==> src/rtl/load_store_unit_pkg.sv <==
// ----------------------------------------------------------------------------
// lsu_pkg
// Shared definitions for the load/store unit: RISC-V funct3 size codes, the
// FSM state encoding, the default data-memory size and a helper that maps
// funct3 to an access size in bytes.
// ----------------------------------------------------------------------------
package lsu_pkg;

  localparam int unsigned DEFAULT_ADDR_LIMIT = 8192;

  localparam logic [2:0] F3_B  = 3'b000;
  localparam logic [2:0] F3_H  = 3'b001;
  localparam logic [2:0] F3_W  = 3'b010;
  localparam logic [2:0] F3_BU = 3'b100;
  localparam logic [2:0] F3_HU = 3'b101;

  typedef enum logic {
    IDLE     = 1'b0,
    STORE_HI = 1'b1
  } state_t;

  // Access size in bytes; 0 marks an encoding that is never legal.
  function automatic logic [2:0] access_size(input logic [2:0] funct3);
    case (funct3)
      F3_B, F3_BU: access_size = 3'd1;
      F3_H, F3_HU: access_size = 3'd2;
      F3_W:        access_size = 3'd4;
      default:     access_size = 3'd0;
    endcase
  endfunction

endpackage

==> src/rtl/load_store_unit_if.sv <==
// ----------------------------------------------------------------------------
// load_store_unit_if
// Bundles the pipeline request/response handshake and the data-memory bus.
//   slave  : the load/store unit (takes requests, drives the memory)
//   master : the pipeline plus data memory around it
// Optional macro ALIGN_CHECK_EN adds the misaligned response flag.
// ----------------------------------------------------------------------------
interface load_store_unit_if #(
  parameter int XLEN = 32
);
  logic            reqValid;
  logic            reqReady;
  logic            reqWrite;
  logic [2:0]      funct3;
  logic [XLEN-1:0] reqAddress;
  logic [XLEN-1:0] reqWriteData;
  logic            respValid;
  logic [XLEN-1:0] loadData;
  logic            fault;
  logic [XLEN-1:0] memAddress;
  logic [XLEN-1:0] memWriteData;
  logic            memWrite;
  logic            sb;
  logic [XLEN-1:0] memReadData;
`ifdef ALIGN_CHECK_EN
  logic            misaligned;
`endif

  modport slave (
    input  reqValid, reqWrite, funct3, reqAddress, reqWriteData, memReadData,
    output reqReady, respValid, loadData, fault,
    output memAddress, memWriteData, memWrite, sb
`ifdef ALIGN_CHECK_EN
    , output misaligned
`endif
  );

  modport master (
    output reqValid, reqWrite, funct3, reqAddress, reqWriteData, memReadData,
    input  reqReady, respValid, loadData, fault,
    input  memAddress, memWriteData, memWrite, sb
`ifdef ALIGN_CHECK_EN
    , input misaligned
`endif
  );
endinterface

==> src/rtl/load_store_unit_load_extend.sv <==
// ----------------------------------------------------------------------------
// load_extend
// Combinational load extender: selects byte/halfword/word from the memory
// read data and sign- or zero-extends it according to funct3.
//   funct3    : load size/sign code
//   read_data : 4 little-endian bytes read at the access address
//   load_data : extended result (0 for non-load encodings)
// ----------------------------------------------------------------------------
module load_extend
  import lsu_pkg::*;
#(
  parameter int XLEN = 32
) (
  input  logic [2:0]      funct3,
  input  logic [XLEN-1:0] read_data,
  output logic [XLEN-1:0] load_data
);

  always_comb begin
    // NOTE: every always_comb output gets a default first so no path can infer a latch.
    load_data = '0;
    case (funct3)
      F3_B:  load_data = {{(XLEN-8){read_data[7]}}, read_data[7:0]};
      F3_BU: load_data = {{(XLEN-8){1'b0}}, read_data[7:0]};
      F3_H:  load_data = {{(XLEN-16){read_data[15]}}, read_data[15:0]};
      F3_HU: load_data = {{(XLEN-16){1'b0}}, read_data[15:0]};
      F3_W:  load_data = read_data;
      default: load_data = '0;
    endcase
  end

endmodule

==> src/rtl/load_store_unit.sv <==
// ----------------------------------------------------------------------------
// load_store_unit
// Memory-access stage: accepts one load or store per request, drives the
// byte-addressed data memory and returns a registered one-cycle response.
// Halfword stores are issued as two byte writes (IDLE then STORE_HI).
//   clk   : rising-edge clock
//   reset : asynchronous active-high reset
//   bus   : request/response handshake and data-memory bus (slave side)
// Optional macro ALIGN_CHECK_EN: misaligned H/W accesses fault with
// bus.misaligned=1 instead of being issued to memory.
// ----------------------------------------------------------------------------
module load_store_unit
  import lsu_pkg::*;
#(
  parameter int unsigned ADDR_LIMIT = DEFAULT_ADDR_LIMIT,
  parameter int          XLEN       = 32
) (
  input  logic             clk,
  input  logic             reset,
  load_store_unit_if.slave bus
);

  state_t          state, state_nxt;
  logic            ready, accept;
  logic [2:0]      size;
  logic [XLEN:0]   last_byte;
  logic            illegal, out_of_range, misal, req_fault, is_sh;
  logic [XLEN-1:0] ext_data;
  logic [XLEN-1:0] hi_addr;
  logic [7:0]      hi_byte;
  logic            resp_q, fault_q;
  logic [XLEN-1:0] load_q;

  load_extend #(.XLEN(XLEN)) u_load_extend (
    .funct3    (bus.funct3),
    .read_data (bus.memReadData),
    .load_data (ext_data)
  );

  // Request legality; the range check is done one bit wider so an access
  // wrapping past the top of the address space still faults.
  always_comb begin
    size         = access_size(bus.funct3);
    illegal      = (size == 3'd0) || (bus.reqWrite && bus.funct3[2]);
    last_byte    = {1'b0, bus.reqAddress} + (XLEN+1)'(size) - (XLEN+1)'(1);
    out_of_range = last_byte >= (XLEN+1)'(ADDR_LIMIT);
`ifdef ALIGN_CHECK_EN
    misal = ((size == 3'd2) && bus.reqAddress[0]) ||
            ((size == 3'd4) && (bus.reqAddress[1:0] != 2'b00));
`else
    misal = 1'b0;
`endif
    req_fault = illegal || out_of_range || misal;
    is_sh     = bus.reqWrite && (bus.funct3 == F3_H);
  end

  always_ff @(posedge clk or posedge reset) begin
    if (reset) state <= IDLE;
    else       state <= state_nxt;
  end

  // Next state and memory-side outputs. Reset also blocks acceptance so the
  // memory bus is quiet for the whole time reset is held.
  always_comb begin
    state_nxt        = state;
    ready            = (state == IDLE) && !reset;
    accept           = bus.reqValid && ready;
    bus.memAddress   = '0;
    bus.memWriteData = '0;
    bus.memWrite     = 1'b0;
    bus.sb           = 1'b0;
    case (state)
      IDLE: begin
        if (accept) begin
          bus.memAddress   = bus.reqAddress;
          bus.memWriteData = bus.reqWriteData;
          if (bus.reqWrite && !req_fault) begin
            bus.memWrite = 1'b1;
            bus.sb       = (size != 3'd4);
            if (is_sh) state_nxt = STORE_HI;
          end
        end
      end
      STORE_HI: begin
        bus.memAddress   = hi_addr;
        bus.memWriteData = {{(XLEN-8){1'b0}}, hi_byte};
        bus.memWrite     = 1'b1;
        bus.sb           = 1'b1;
        state_nxt        = IDLE;
      end
      default: state_nxt = IDLE;
    endcase
  end

  // Response registers; loadData and fault hold between responses.
  always_ff @(posedge clk or posedge reset) begin
    if (reset) begin
      resp_q  <= 1'b0;
      fault_q <= 1'b0;
      load_q  <= '0;
      hi_addr <= '0;
      hi_byte <= '0;
    end else begin
      // NOTE: sequential state uses non-blocking assignments so every register samples pre-edge values.
      resp_q <= 1'b0;
      if (state == STORE_HI) begin
        resp_q  <= 1'b1;
        fault_q <= 1'b0;
      end else if (accept) begin
        if (req_fault) begin
          resp_q  <= 1'b1;
          fault_q <= 1'b1;
          load_q  <= '0;
        end else if (is_sh) begin
          hi_addr <= bus.reqAddress + XLEN'(1);
          hi_byte <= bus.reqWriteData[15:8];
        end else begin
          resp_q  <= 1'b1;
          fault_q <= 1'b0;
          if (!bus.reqWrite) load_q <= ext_data;
        end
      end
    end
  end

`ifdef ALIGN_CHECK_EN
  logic mis_q;

  always_ff @(posedge clk or posedge reset) begin
    if (reset)                  mis_q <= 1'b0;
    else if (state == STORE_HI) mis_q <= 1'b0;
    else if (accept)            mis_q <= misal;
  end

  assign bus.misaligned = mis_q;
`endif

  assign bus.reqReady  = ready;
  assign bus.respValid = resp_q;
  assign bus.fault     = fault_q;
  assign bus.loadData  = load_q;

endmodule

==> src/flat_wrapper.sv <==
// flat-port wrapper written by rule: the top's interface ports become plain ports
module load_store_unit_flat import lsu_pkg::*;
#(
  parameter int unsigned ADDR_LIMIT = DEFAULT_ADDR_LIMIT,
  parameter int          XLEN       = 32
)
  (clk, reset, bus_reqValid, bus_reqWrite, bus_funct3, bus_reqAddress, bus_reqWriteData, bus_memReadData, bus_reqReady, bus_respValid, bus_loadData, bus_fault, bus_memAddress, bus_memWriteData, bus_memWrite, bus_sb);
  load_store_unit_if #(.XLEN(XLEN)) bus_i ();
  input  logic clk;
  input  logic reset;
  input wire logic [$bits(bus_i.reqValid)-1:0] bus_reqValid;
  input wire logic [$bits(bus_i.reqWrite)-1:0] bus_reqWrite;
  input wire logic [$bits(bus_i.funct3)-1:0] bus_funct3;
  input wire logic [$bits(bus_i.reqAddress)-1:0] bus_reqAddress;
  input wire logic [$bits(bus_i.reqWriteData)-1:0] bus_reqWriteData;
  input wire logic [$bits(bus_i.memReadData)-1:0] bus_memReadData;
  output wire logic [$bits(bus_i.reqReady)-1:0] bus_reqReady;
  output wire logic [$bits(bus_i.respValid)-1:0] bus_respValid;
  output wire logic [$bits(bus_i.loadData)-1:0] bus_loadData;
  output wire logic [$bits(bus_i.fault)-1:0] bus_fault;
  output wire logic [$bits(bus_i.memAddress)-1:0] bus_memAddress;
  output wire logic [$bits(bus_i.memWriteData)-1:0] bus_memWriteData;
  output wire logic [$bits(bus_i.memWrite)-1:0] bus_memWrite;
  output wire logic [$bits(bus_i.sb)-1:0] bus_sb;
  assign bus_i.reqValid = bus_reqValid;
  assign bus_i.reqWrite = bus_reqWrite;
  assign bus_i.funct3 = bus_funct3;
  assign bus_i.reqAddress = bus_reqAddress;
  assign bus_i.reqWriteData = bus_reqWriteData;
  assign bus_i.memReadData = bus_memReadData;
  assign bus_reqReady = bus_i.reqReady;
  assign bus_respValid = bus_i.respValid;
  assign bus_loadData = bus_i.loadData;
  assign bus_fault = bus_i.fault;
  assign bus_memAddress = bus_i.memAddress;
  assign bus_memWriteData = bus_i.memWriteData;
  assign bus_memWrite = bus_i.memWrite;
  assign bus_sb = bus_i.sb;
  load_store_unit #(.ADDR_LIMIT(ADDR_LIMIT), .XLEN(XLEN)) u_core (.clk(clk), .reset(reset), .bus(bus_i));
endmodule
==> config.mk <==
export PLATFORM = ihp-sg13g2
export DESIGN_NAME = load_store_unit_flat
export DESIGN_NICKNAME = d
export VERILOG_FILES = /design/src/rtl/load_store_unit_pkg.sv /design/src/rtl/load_store_unit_if.sv /design/src/rtl/load_store_unit_load_extend.sv /design/src/rtl/load_store_unit.sv /design/src/flat_wrapper.sv
export SDC_FILE = /design/constraint.sdc
export NUM_CORES = 1
export LEC_CHECK = 0
export BUFFER_PORTS_ARGS = -buffer_cell sg13g2_buf_2
export CAP_MARGIN = 20
export CORE_UTILIZATION = 45
export CTS_BUF_LIST = sg13g2_buf_8 sg13g2_buf_16
export CTS_CLUSTER_DIAMETER = 60
export DETAILED_ROUTE_END_ITERATION = 7
export PLACE_DENSITY = 0.7
export SYNTH_ARGS = -nofsm -noshare
export SYNTH_HDL_FRONTEND = slang
export SYNTH_SLANG_ARGS = --single-unit
==> constraint.sdc <==
create_clock -name clk -period 4.4 [get_ports clk]
set_input_delay 0.88 -clock clk [delete_from_list [all_inputs] [get_ports clk]]
set_output_delay 0.88 -clock clk [all_outputs]
set_load 0.01 [all_outputs]
==> ihp-sg13g2_excerpts/config.mk <==
# From ihp-sg13g2/config.mk (excerpt)
# A value set with ?= is a default, which the design's own settings replace.
export DONT_USE_CELLS += \
sg13g2_lgcp_1 \
sg13g2_sighold \
sg13g2_slgcp_1 \
sg13g2_dfrbp_2
export CORE_MARGIN ?= 17.5
export PLACE_DENSITY ?= 0.65
export MIN_ROUTING_LAYER    ?= Metal2
export MAX_ROUTING_LAYER    ?= Metal5
==> ihp-sg13g2_excerpts/tech.lef <==
# From ihp-sg13g2/lef/sg13g2_tech.lef (excerpt)
LAYER Metal2
  TYPE ROUTING ;
  DIRECTION VERTICAL ;
  PITCH 0.48 ;
  WIDTH 0.20 ;
END Metal2
LAYER Metal3
  TYPE ROUTING ;
  DIRECTION HORIZONTAL ;
  PITCH 0.42 ;
  WIDTH 0.20 ;
END Metal3
LAYER Metal4
  TYPE ROUTING ;
  DIRECTION VERTICAL ;
  PITCH 0.48 ;
  WIDTH 0.20 ;
END Metal4
LAYER Metal5
  TYPE ROUTING ;
  DIRECTION HORIZONTAL ;
  PITCH 0.42 ;
  WIDTH 0.20 ;
END Metal5
# From ihp-sg13g2/lef/sg13g2_stdcell.lef (excerpt)
SITE CoreSite
  CLASS CORE ;
  SIZE 0.48 BY 3.78 ;
END CoreSite
==> ihp-sg13g2_excerpts/setRC.tcl <==
# From ihp-sg13g2/setRC.tcl (excerpt)
# kohm/um and pF/um, for estimates until the routed wires are extracted.
set_layer_rc -layer Metal2 -resistance 2.53519E-03 -capacitance 1.69121E-04
set_layer_rc -layer Metal3 -resistance 1.54329E-03 -capacitance 1.82832E-04
set_layer_rc -layer Metal4 -resistance 6.31424E-04 -capacitance 1.66454E-04
set_layer_rc -layer Metal5 -resistance 6.84051E-04 -capacitance 8.57431E-05
set_wire_rc -signal -resistance 2.07259E-03 -capacitance 1.73072E-04
set_wire_rc -clock -resistance 2.48603E-03 -capacitance 1.44812E-04
==> ihp-sg13g2_excerpts/cells.lib <==
/* Excerpt of the cell library that the flow read, with its values unchanged. It holds, for a
   selection of cell families, the type with the most total area after synthesis of the first run.
   Some cells of the worst setup path after layout of the first run are included. Delay tables are
   given for some arcs of that path, cut to the rows and columns near its slews and loads. Of an
   arc's conditions, only those that set its delay on the path are kept. Other cells, attributes and
   tables are omitted. */
/* ihp-sg13g2/lib/sg13g2_stdcell_typ_1p20V_25C.lib */
library (sg13g2_stdcell_typ_1p20V_25C) {
  delay_model : table_lookup;
  capacitive_load_unit (1,pf);
  leakage_power_unit : "1pW";
  time_unit : "1ns";
  voltage_unit : "1V";
  nom_temperature : 25;
  nom_voltage : 1.2;
  operating_conditions (sg13g2_stdcell_typ_1p20V_25C) {
    process : 1;
    temperature : 25;
    voltage : 1.2;
  }
  lu_table_template (TIMING_DELAY_7x7ds1) {
    variable_1 : input_net_transition;
    variable_2 : total_output_net_capacitance;
  }
  cell (sg13g2_a221oi_1) {
    area : 14.5152;
    pin (Y) {
      direction : "output";
      function : "!((A1*A2)+(B1*B2)+C1)";
      timing () {
        related_pin : "A2";
        timing_sense : negative_unate;
        timing_type : combinational;
        when : "(A1 * B1 * !B2 * !C1)";
        cell_rise (TIMING_DELAY_7x7ds1) {
          index_1 ("0.0186, 0.0966");
          index_2 ("0.001, 0.0234, 0.039");
          values ( \
            "0.118621, 0.318279, 0.455509", \
            "0.148888, 0.349803, 0.48724" \
          );
        }
      }
    }
    pin (A1) {
      direction : "input";
      capacitance : 0.00296655;
    }
    pin (A2) {
      direction : "input";
      capacitance : 0.00300247;
    }
    pin (B1) {
      direction : "input";
      capacitance : 0.00292453;
    }
    pin (B2) {
      direction : "input";
      capacitance : 0.00302059;
    }
    pin (C1) {
      direction : "input";
      capacitance : 0.0028559;
    }
  }
  cell (sg13g2_a22oi_1) {
    area : 10.8486;
    cell_leakage_power : 138.865;
    pin (Y) {
      direction : "output";
      function : "!((A1*A2)+(B1*B2))";
    }
    pin (A1) {
      direction : "input";
      capacitance : 0.00310361;
    }
    pin (A2) {
      direction : "input";
      capacitance : 0.00309569;
    }
    pin (B1) {
      direction : "input";
      capacitance : 0.00303787;
    }
    pin (B2) {
      direction : "input";
      capacitance : 0.00301539;
    }
  }
  cell (sg13g2_and2_1) {
    area : 9.072;
    pin (X) {
      direction : "output";
      function : "(A*B)";
      timing () {
        related_pin : "A";
        timing_sense : positive_unate;
        timing_type : combinational;
        cell_rise (TIMING_DELAY_7x7ds1) {
          index_1 ("0.0186, 0.0966, 0.174");
          index_2 ("0.001, 0.0234, 0.039");
          values ( \
            "0.0662975, 0.135082, 0.178785", \
            "0.0984872, 0.168245, 0.211872", \
            "0.119611, 0.190195, 0.234048" \
          );
        }
      }
    }
    pin (A) {
      direction : "input";
      capacitance : 0.00254256;
    }
    pin (B) {
      direction : "input";
      capacitance : 0.00253612;
    }
  }
  cell (sg13g2_buf_2) {
    area : 9.072;
    pin (X) {
      direction : "output";
      function : "A";
      timing () {
        related_pin : "A";
        timing_sense : positive_unate;
        timing_type : combinational;
        cell_rise (TIMING_DELAY_7x7ds1) {
          index_1 ("0.0186, 0.0966");
          index_2 ("0.001, 0.0468");
          values ( \
            "0.0560683, 0.126202", \
            "0.0935084, 0.164723" \
          );
        }
      }
    }
    pin (A) {
      direction : "input";
      capacitance : 0.00261926;
    }
  }
  cell (sg13g2_buf_8) {
    area : 23.5872;
    cell_leakage_power : 692.69;
    pin (X) {
      direction : "output";
      function : "A";
    }
    pin (A) {
      direction : "input";
      capacitance : 0.00856578;
    }
  }
  cell (sg13g2_dfrbpq_1) {
    area : 48.9888;
    cell_leakage_power : 510.516;
    pin (Q) {
      direction : "output";
      function : "IQ";
    }
    pin (CLK) {
      direction : "input";
      capacitance : 0.00276968;
    }
    pin (D) {
      direction : "input";
      capacitance : 0.00141962;
    }
    pin (RESET_B) {
      direction : "input";
      capacitance : 0.00508666;
    }
    ff (IQ,IQN) {
      clear : "RESET_B'";
      clocked_on : "CLK";
      next_state : "D";
    }
  }
  cell (sg13g2_nand2b_1) {
    area : 9.072;
    pin (Y) {
      direction : "output";
      function : "!(!A_N*B)";
      timing () {
        related_pin : "A_N";
        timing_sense : positive_unate;
        timing_type : combinational;
        cell_rise (TIMING_DELAY_7x7ds1) {
          index_1 ("0.0966, 0.174");
          index_2 ("0.001, 0.0234, 0.039");
          values ( \
            "0.0854411, 0.151485, 0.195193", \
            "0.106475, 0.173123, 0.216762" \
          );
        }
      }
      timing () {
        related_pin : "B";
        timing_sense : negative_unate;
        timing_type : combinational;
        cell_fall (TIMING_DELAY_7x7ds1) {
          index_1 ("0.0186, 0.0966");
          index_2 ("0.001, 0.0234");
          values ( \
            "0.0378554, 0.132506", \
            "0.0611691, 0.167966" \
          );
        }
      }
    }
    pin (A_N) {
      direction : "input";
      capacitance : 0.00224218;
    }
    pin (B) {
      direction : "input";
      capacitance : 0.00302537;
    }
  }
  cell (sg13g2_nor4_1) {
    area : 10.8864;
    pin (Y) {
      direction : "output";
      function : "!(A+B+C+D)";
      timing () {
        related_pin : "B";
        timing_sense : negative_unate;
        timing_type : combinational;
        cell_rise (TIMING_DELAY_7x7ds1) {
          index_1 ("0.0186, 0.0966");
          index_2 ("0.001, 0.0234");
          values ( \
            "0.110973, 0.377816", \
            "0.136035, 0.404107" \
          );
        }
      }
    }
    pin (A) {
      direction : "input";
      capacitance : 0.00298675;
    }
    pin (B) {
      direction : "input";
      capacitance : 0.003003;
    }
    pin (C) {
      direction : "input";
      capacitance : 0.00297233;
    }
    pin (D) {
      direction : "input";
      capacitance : 0.00283259;
    }
  }
  cell (sg13g2_or4_1) {
    area : 14.5152;
    pin (X) {
      direction : "output";
      function : "(A+B+C+D)";
      timing () {
        related_pin : "A";
        timing_sense : positive_unate;
        timing_type : combinational;
        cell_fall (TIMING_DELAY_7x7ds1) {
          index_1 ("0.0186, 0.0966, 0.174");
          index_2 ("0.001, 0.0234, 0.039");
          values ( \
            "0.186325, 0.273292, 0.314355", \
            "0.21251, 0.299456, 0.341238", \
            "0.231399, 0.318971, 0.360401" \
          );
        }
      }
    }
    pin (A) {
      direction : "input";
      capacitance : 0.00258785;
    }
    pin (B) {
      direction : "input";
      capacitance : 0.00249715;
    }
    pin (C) {
      direction : "input";
      capacitance : 0.00246439;
    }
    pin (D) {
      direction : "input";
      capacitance : 0.00238229;
    }
  }
}
# == The excerpt's cells in the synthesized netlist of the first run ==
# synth_cell_usage
lib_cell,count,total_area_um2
dfrbpq_1,75,3674.2
buf_8,27,636.9
a22oi_1,53,575.0
and2_1,60,544.3
nor4_1,15,163.3
a221oi_1,11,159.7
buf_2,13,117.9
nand2b_1,10,90.7
or4_1,6,87.1
types not in the excerpt (32),514,5073.1
total,784,11122.1

# == Cell delays on the worst setup path of the routed design of the first run ==
# Loads are pin plus wire capacitance. Wire resistance can move a delay away from a plain table lookup.
# layout_launch
kind,input-to-output
input_arrival_ns,0.8800
# layout_arcs
lib_cell,pins,edge_in_out,wire_delay_in_ns,input_transition_ns,fanout,load_pF,arc_delay_ns,out_arrival_ns
buf_2,A -> X,rise -> rise,0.0001,0.0002,8,0.0376,0.1028,0.9829
nand2b_1,B -> Y,rise -> fall,0.0002,0.0850,4,0.0160,0.1281,1.1112
or4_1,A -> X,fall -> fall,0.0002,0.1077,1,0.0097,0.2490,1.3605
a221oi_1,A2 -> Y,fall -> rise,0.0001,0.0618,2,0.0105,0.2207,1.5813
a21o_1,A2 -> X,rise -> rise,0.0001,0.1942,5,0.0278,0.2312,1.8126
nand2b_1,A_N -> Y,rise -> rise,0.0008,0.1222,1,0.0049,0.1040,1.9174
nand4_1,D -> Y,rise -> fall,0.0000,0.0411,1,0.0048,0.1204,2.0378
or4_1,A -> X,fall -> fall,0.0000,0.0976,1,0.0049,0.2279,2.2657
nor4_1,B -> Y,fall -> rise,0.0000,0.0469,1,0.0044,0.1607,2.4265
buf_1,A -> X,rise -> rise,0.0000,0.1376,6,0.0250,0.1650,2.5916
and2_1,A -> X,rise -> rise,0.0003,0.1086,2,0.0155,0.1469,2.7388
a21o_1,A1 -> X,rise -> rise,0.0003,0.0754,1,0.0046,0.1182,2.8573
buf_2,A -> X,rise -> rise,0.0000,0.0372,1,0.0138,0.0846,2.9420
# layout_path_end
arrival_time_ns,2.9422
t_required_ns,3.5200
setup_slack_ns,0.5778

==> run_results.csv, run 1 <==
group,metric,value,unit
floorplan,start_util,0.457,
layout,syn_to_final_growth,19.1,%
placed_design,numPortBuffers,203,
logic_synthesis,ys_types,41,
outcome,status,"finished, violations left",
critical_path,worstPathArrival,2940,ps
sta,relSlewSlack,0.804,
global_routing,antenna_found_initial,0,
sta,finalMaxSlewViolations,0,
layout,layout.nets,1122,
cts,ctsHoldBuffers,0,
floorplan,die_w,192,µm
floorplan,pin_count,204,
logic_synthesis,synth_nets,887,
layout,final_area,13200,µm²
drt,vias,6213,
floorplan,die-area,37000,µm²
sta,rsz0062_at_grt,"no",
power,ir_drop,0.00496,V
logic_synthesis,synth_top_area_frac,0.330,
logic_synthesis,synthFlopType,"dfrbpq_1",
drt,drc,0,
layout,antenna_cells,0,
critical_path,end_kind,"primary output",
sta,hold_violations,0,
placed_design,post_dp_cell_area,12500,µm²
drt,routed_via_density,6.08,
global_routing,grt_pass1_vias,6349,
sta,final.setup_skew,8.52,ps
power,p_total,1.92,mW
run,max-cap-violations,0,
outcome,failed_checks,"max-fanout violations",
layout,multi_input_area,5780,µm²
logic_synthesis,yosys_warnings,1,
sta,setup_viol,0,
global_routing,grt_max_degree,17,
critical_path,cp_cell_sequence,"buf_2 -> nand2b_1 -> or4_1 -> a221oi_1 -> a21o_1 -> nand2b_1 -> nand4_1 -> or4_1 -> nor4_1 -> buf_1 -> and2_1 -> a21o_1 -> buf_2",
drt,wl_per_cell,27.0,µm
global_routing,grt.total_usage,0.0993,
layout,fillers,1473,
sta,post-route-min-period,3820,ps
placed_design,place_congestion,0.502,
global_routing,grt.overflow.total,0,
drt,dr.pass1.iters,4,
logic_synthesis,seq_area_frac_synth,0.330,
cts,cts_max_level,4,
critical_path,critPathSlowestCell,"or4_1",
logic_synthesis,ys_ff_latch,75,
critical_path,cpPeakStageDelay,250,ps
sta,drv_fanout,1,
cts,worstSkewPairLatency,300,ps
layout,fin_cells,1022,
critical_path,required,3520,ps
hold_path,hold_path_class,"reg2reg",
placed_design,post-place-cells,1000,
power,power.leakage,753,nW
cts,cts.sinks,75,
cts,clkTransAtPathRegs,30,ps
floorplan,die_h,192,µm
floorplan,coreArea,24300,µm²
drt,antenna_left,0,
floorplan,nWellTaps,0,
layout,regArea,3670,µm²
critical_path,start_kind,"input pin",
logic_synthesis,synth_common_cells,"inv_1 (91), dfrbpq_1 (75), and2_1 (60), a22oi_1 (53), o21ai_1 (51)",
floorplan,row_count,41,
layout,drive_gt1_frac,0.239,
logic_synthesis,syn_area,11100,µm²
power,power_density,145,nW/µm²
logic_synthesis,syn_inst,784,
logic_synthesis,syn_area_per_cell,14.2,µm²
sta,fmax,262,MHz
cts,cts_buffers,17,
logic_synthesis,yosysMostFrequentCell,"inv_1",
cts,cts_tree,"built",
cts,cts_buffer_depth,2,
global_routing,grt_first_pass_wirelength,42.4,mm
sta,fin_tns_setup,0,ps
sta,tightest_slew,492,ps
drt,dr.first_iter.drc_count,324,
sta,period_share,0.869,
cts,root_buffer,"buf_8",
cts,cts_resized,0,
placed_design,hpwl,23.0,mm
critical_path,cp_max_fo,8,
cts,postCtsSetupBuffers,0,
drt,drt-total-wl,27.6,mm
logic_synthesis,yosys-top-cells-area,"dfrbpq_1 (33%), buf_8 (5.7%), a22oi_1 (5.2%)",
logic_synthesis,post-synth-top-area-cell,"dfrbpq_1",
critical_path,path_class,"in2out",
cell usage in the layout (no fill, tap or decap), types with 2 or more instances in the layout:
cell | synthesis | final
mux2_2 | 5 | 5
a21o_1 | 30 | 30
nor2_2 | 3 | 3
nand3_1 | 17 | 17
and3_1 | 10 | 10
a22oi_1 | 53 | 53
o21ai_1 | 51 | 51
buf_2 | 13 | 203
a21oi_2 | 2 | 2
nor4_1 | 15 | 15
buf_16 | 2 | 16
nand4_1 | 49 | 49
nand2b_1 | 10 | 10
nor4_2 | 2 | 2
buf_1 | 30 | 92
and4_1 | 9 | 9
nor3_1 | 13 | 13
a221oi_1 | 11 | 11
a21oi_1 | 27 | 27
xnor2_1 | 12 | 12
and2_1 | 60 | 60
or2_2 | 3 | 3
or4_1 | 6 | 6
dfrbpq_1 | 75 | 75
or2_1 | 10 | 10
nand2_1 | 42 | 42
inv_1 | 91 | 96
nor2_1 | 39 | 39
xor2_1 | 7 | 7
mux2_1 | 31 | 31
nor3_2 | 4 | 4
nor2b_1 | 9 | 9
or3_1 | 3 | 3
final cells by class:
class | instances | share of cell area
Clock buffer | 17 | 0.0566
Clock inverter | 5 | 0.00205
Inverter | 92 | 0.0379
Multi-Input combinational cell | 538 | 0.437
Sequential cell | 75 | 0.277
Timing Repair Buffer | 295 | 0.189
logic make-up (layout without fill, tap and decap cells):
group	Yosys count	after routing	share of synthesized area
AND/OR/NAND/NOR	309	309	0.269
flip-flops	75	75	0.330
buffers and inverters	171	409	0.150
XOR/XNOR	19	19	0.0248
multiplexers	36	36	0.0595
AO/OA/AOI/OAI	174	174	0.167
metal layers:
metal / vias to the layer above / part of all wire / global-route usage / routed length, µm
Metal5: - / 0 / 0 / 0
Metal1: 3250 / - / - / -
Metal3: 111 / 0.46 / 0.167 / 12800
Metal4: 0 / 0.022 / 0 / 610
Metal2: 2852 / 0.51 / 0.236 / 14200
power breakdown:
group / switching [mW] / internal [mW]
Sequential: 0.000441 / 0.924
Clock: 0.238 / 0.547
Combinational: 0.123 / 0.0880
Total: 0.361 / 1.56
final timing paths:
kind                                     from                 endpoint  slack, ps  depth (start not counted)
max reg2reg                      u_core.state        u_core.hi_byte[7]       2220                          8
min                        u_core.hi_addr[18]       u_core.hi_addr[18]        270                          1
max in group asynchronous               reset        u_core.hi_addr[7]       2600                          5
min in group asynchronous               reset  u_core.bus.loadData[29]        970                          2
max                             bus_funct3[1]                   bus_sb        580                         13
min reg2reg                u_core.hi_addr[18]       u_core.hi_addr[18]        270                          1
critical path, delay by kind of cell:
kind	cells	cell delay [ps]
compound gates	3	570
buf+inv	3	350
simple gates	7	1140
sequential cells by signal, summed over array words and instances, names as in the netlist:
signal                cells
u_core.bus.respValid      1
u_core.bus.fault          1
u_core.state              1
u_core.bus.loadData      32
u_core.hi_byte            8
u_core.hi_addr           32
per-stage QoR:
step,hold WS [ps],setup slack (ps),utilization
floorplan,255,868,-
global placement,266,600,0.513
detailed placement,267,593,0.513
CTS,275,584,0.544
global route,279,353,0.544
finish,271,578,0.544
No activity file was read; power rests on OpenSTA's default activity.
==> inputs of run 2 (changes only) <==
--- a/config.mk
+++ b/config.mk
@@ -11,6 +11,7 @@
 export CTS_BUF_LIST = sg13g2_buf_8 sg13g2_buf_16
 export CTS_CLUSTER_DIAMETER = 60
 export DETAILED_ROUTE_END_ITERATION = 7
+export GPL_TIMING_DRIVEN = 0
 export PLACE_DENSITY = 0.7
 export SYNTH_ARGS = -nofsm -noshare
 export SYNTH_HDL_FRONTEND = slang
==> run_results.csv, run 2 (same netlist as run 1, synthesis figures left out) <==
group,metric,value,unit
cts,cts_resized,0,
floorplan,start_util,0.457,
cts,cts_tree,"built",
critical_path,r2r-start,"u_core.state",
global_routing,grt.overflow.total,0,
floorplan,row_count,41,
critical_path,path_class,"in2out",
layout,layout_commonest_cell,"buf_2",
global_routing,antenna_found_initial,0,
critical_path,critical_path.n_buffers_inverters,5,
critical_path,cp_max_fo,8,
power,netSwitchingPower,363,µW
floorplan,nWellTaps,0,
drt,antenna_left,0,
critical_path,start_kind,"input pin",
cts,cts_max_level,4,
sta,final.setup_skew,4.51,ps
sta,relSlewSlack,0.807,
critical_path,r2r_setup_slack,2590,ps
global_routing,grt.total_usage,0.107,
cts,worstSkewPairLatency,290,ps
global_routing,grt_first_pass_wirelength,45.9,mm
outcome,status,"finished, violations left",
global_routing,grt_max_degree,17,
critical_path,end_kind,"primary output",
hold_path,hp-start,"u_core.hi_addr[18]",
floorplan,die-area,37000,µm²
power,power.leakage,726,nW
sta,hold_violations,0,
sta,whs,272,ps
global_routing,grt_pass1_vias,6544,
critical_path,critical-path-top-delay-family,"simple AND/OR/NAND/NOR gates",
layout,antenna_cells,0,
power,pwr-share-seq,0.476,
layout,syn_to_final_growth,26.6,%
power,clockPowerShare,0.400,
sta,period_share,0.965,
power,swShare,0.187,
sta,finalMaxSlewViolations,0,
critical_path,required,3520,ps
cts,cts_buffers,17,
sta,drv_fanout,1,
sta,fin_tns_setup,0,ps
placed_design,place_congestion,0.512,
power,p_int,1.58,mW
floorplan,die_w,192,µm
critical_path,critPathSlowestCell,"a221oi_1",
layout,final_cell_mix,"buf_2 (198), buf_1 (100), inv_1 (96)",
layout,drive_gt1_frac,0.259,
cts,ctsHoldBuffers,0,
placed_design,numPortBuffers,185,
cts,clkTransAtPathRegs,30,ps
floorplan,pin_count,204,
layout,layout.nets,1161,
power,power_density,138,nW/µm²
cts,root_buffer,"buf_8",
sta,rsz0062_at_grt,"no",
power,pwr-share-comb,0.124,
sta,setup_viol,0,
hold_path,hold_path_class,"reg2reg",
placed_design,hpwl,25.2,mm
power,ir_drop,0.00342,V
cts,cts.sinks,75,
sta,tightest_slew,484,ps
critical_path,cpPeakStageDelay,330,ps
floorplan,die_h,192,µm
layout,final_area,14100,µm²
floorplan,coreArea,24300,µm²
outcome,failed_checks,"max-fanout violations",
drt,drt-total-wl,30.2,mm
drt,dr.first_iter.drc_count,378,
drt,drc,0,
cts,cts_buffer_depth,2,
sta,fmax,236,MHz
critical_path,cp_cell_sequence,"buf_2 -> nor2b_2 -> buf_8 -> buf_1 -> nand4_1 -> and3_1 -> a221oi_1 -> or4_2 -> o21ai_1 -> mux2_1 -> nor4_1 -> buf_8 -> and2_1 -> a21o_1 -> buf_2",
drt,dr.pass1.iters,5,
layout,fillers,1400,
critical_path,startpoint,"bus_funct3[0]",
critical_path,worstPathArrival,3360,ps
run,max-cap-violations,0,
cts,postCtsSetupBuffers,0,
sta,post-route-min-period,4240,ps
drt,wl_per_cell,28.5,µm
drt,vias,6521,
drt,routed_via_density,6.15,
placed_design,post_dp_cell_area,13300,µm²
-- run 2: changes by cell type in the layout (fill, tap and decap cells not counted) --
cell / before / now
buf_8: 1 / 28
buf_1: 92 / 100
buf_4: 0 / 7
buf_2: 203 / 198
buf_16: 16 / 18
-- run 2: per-stage QoR --
| stage | setup slack (ps) | power [mW] | utilization | std cells |
|---|---|---|---|---|
| global route | 2.01 | 2.00 | 0.579 | 1061 |
| global placement | 391 | 1.16 | 0.526 | 969 |
| CTS | 191 | 1.95 | 0.579 | 1061 |
| finish | 156 | 1.94 | 0.579 | 1061 |
| detailed placement | 207 | 1.17 | 0.547 | 1039 |
| floorplan | 868 | 1.08 | - | 784 |
-- run 2: final cells by class --
type,count,area (µm²),area share
clock inverter,5,27.2,0.00193
inverter,92,503,0.0357
buffer,79,1160,0.0827
clock buffer,17,749,0.0532
sequential,75,3670,0.261
multi-input combinational,538,5780,0.410
timing repair buffer,255,2190,0.155
-- run 2: power groups by stage --
stage               Clock (mW)  Sequential [mW]  Combinational, mW
detailed placement           0            0.932              0.238
finish                   0.778            0.924              0.241
global placement             0            0.936              0.223
CTS                      0.789            0.924              0.239
floorplan                    0            0.934              0.141
global route             0.815            0.924              0.261
-- run 2: final timing paths --
check                           depth (start not counted)                       to
worst max-delay path                                   15                   bus_sb
worst min-delay path                                    1       u_core.hi_addr[18]
worst max register to register                         10     u_core.bus.respValid
worst min register to register                          1       u_core.hi_addr[18]
max in group asynchronous                               6        u_core.hi_addr[0]
min in group asynchronous                               4  u_core.bus.loadData[30]
-- run 2: routing by layer --
layer / share of wire / routed length [µm] / vias to the layer above / GRT usage
Metal5: 0.00089 / 27 / - / 0
Metal4: 0.027 / 820 / 2 / 0.000723
Metal3: 0.44 / 13500 / 163 / 0.170
Metal2: 0.53 / 15900 / 3026 / 0.269
Metal1: - / - / 3330 / -
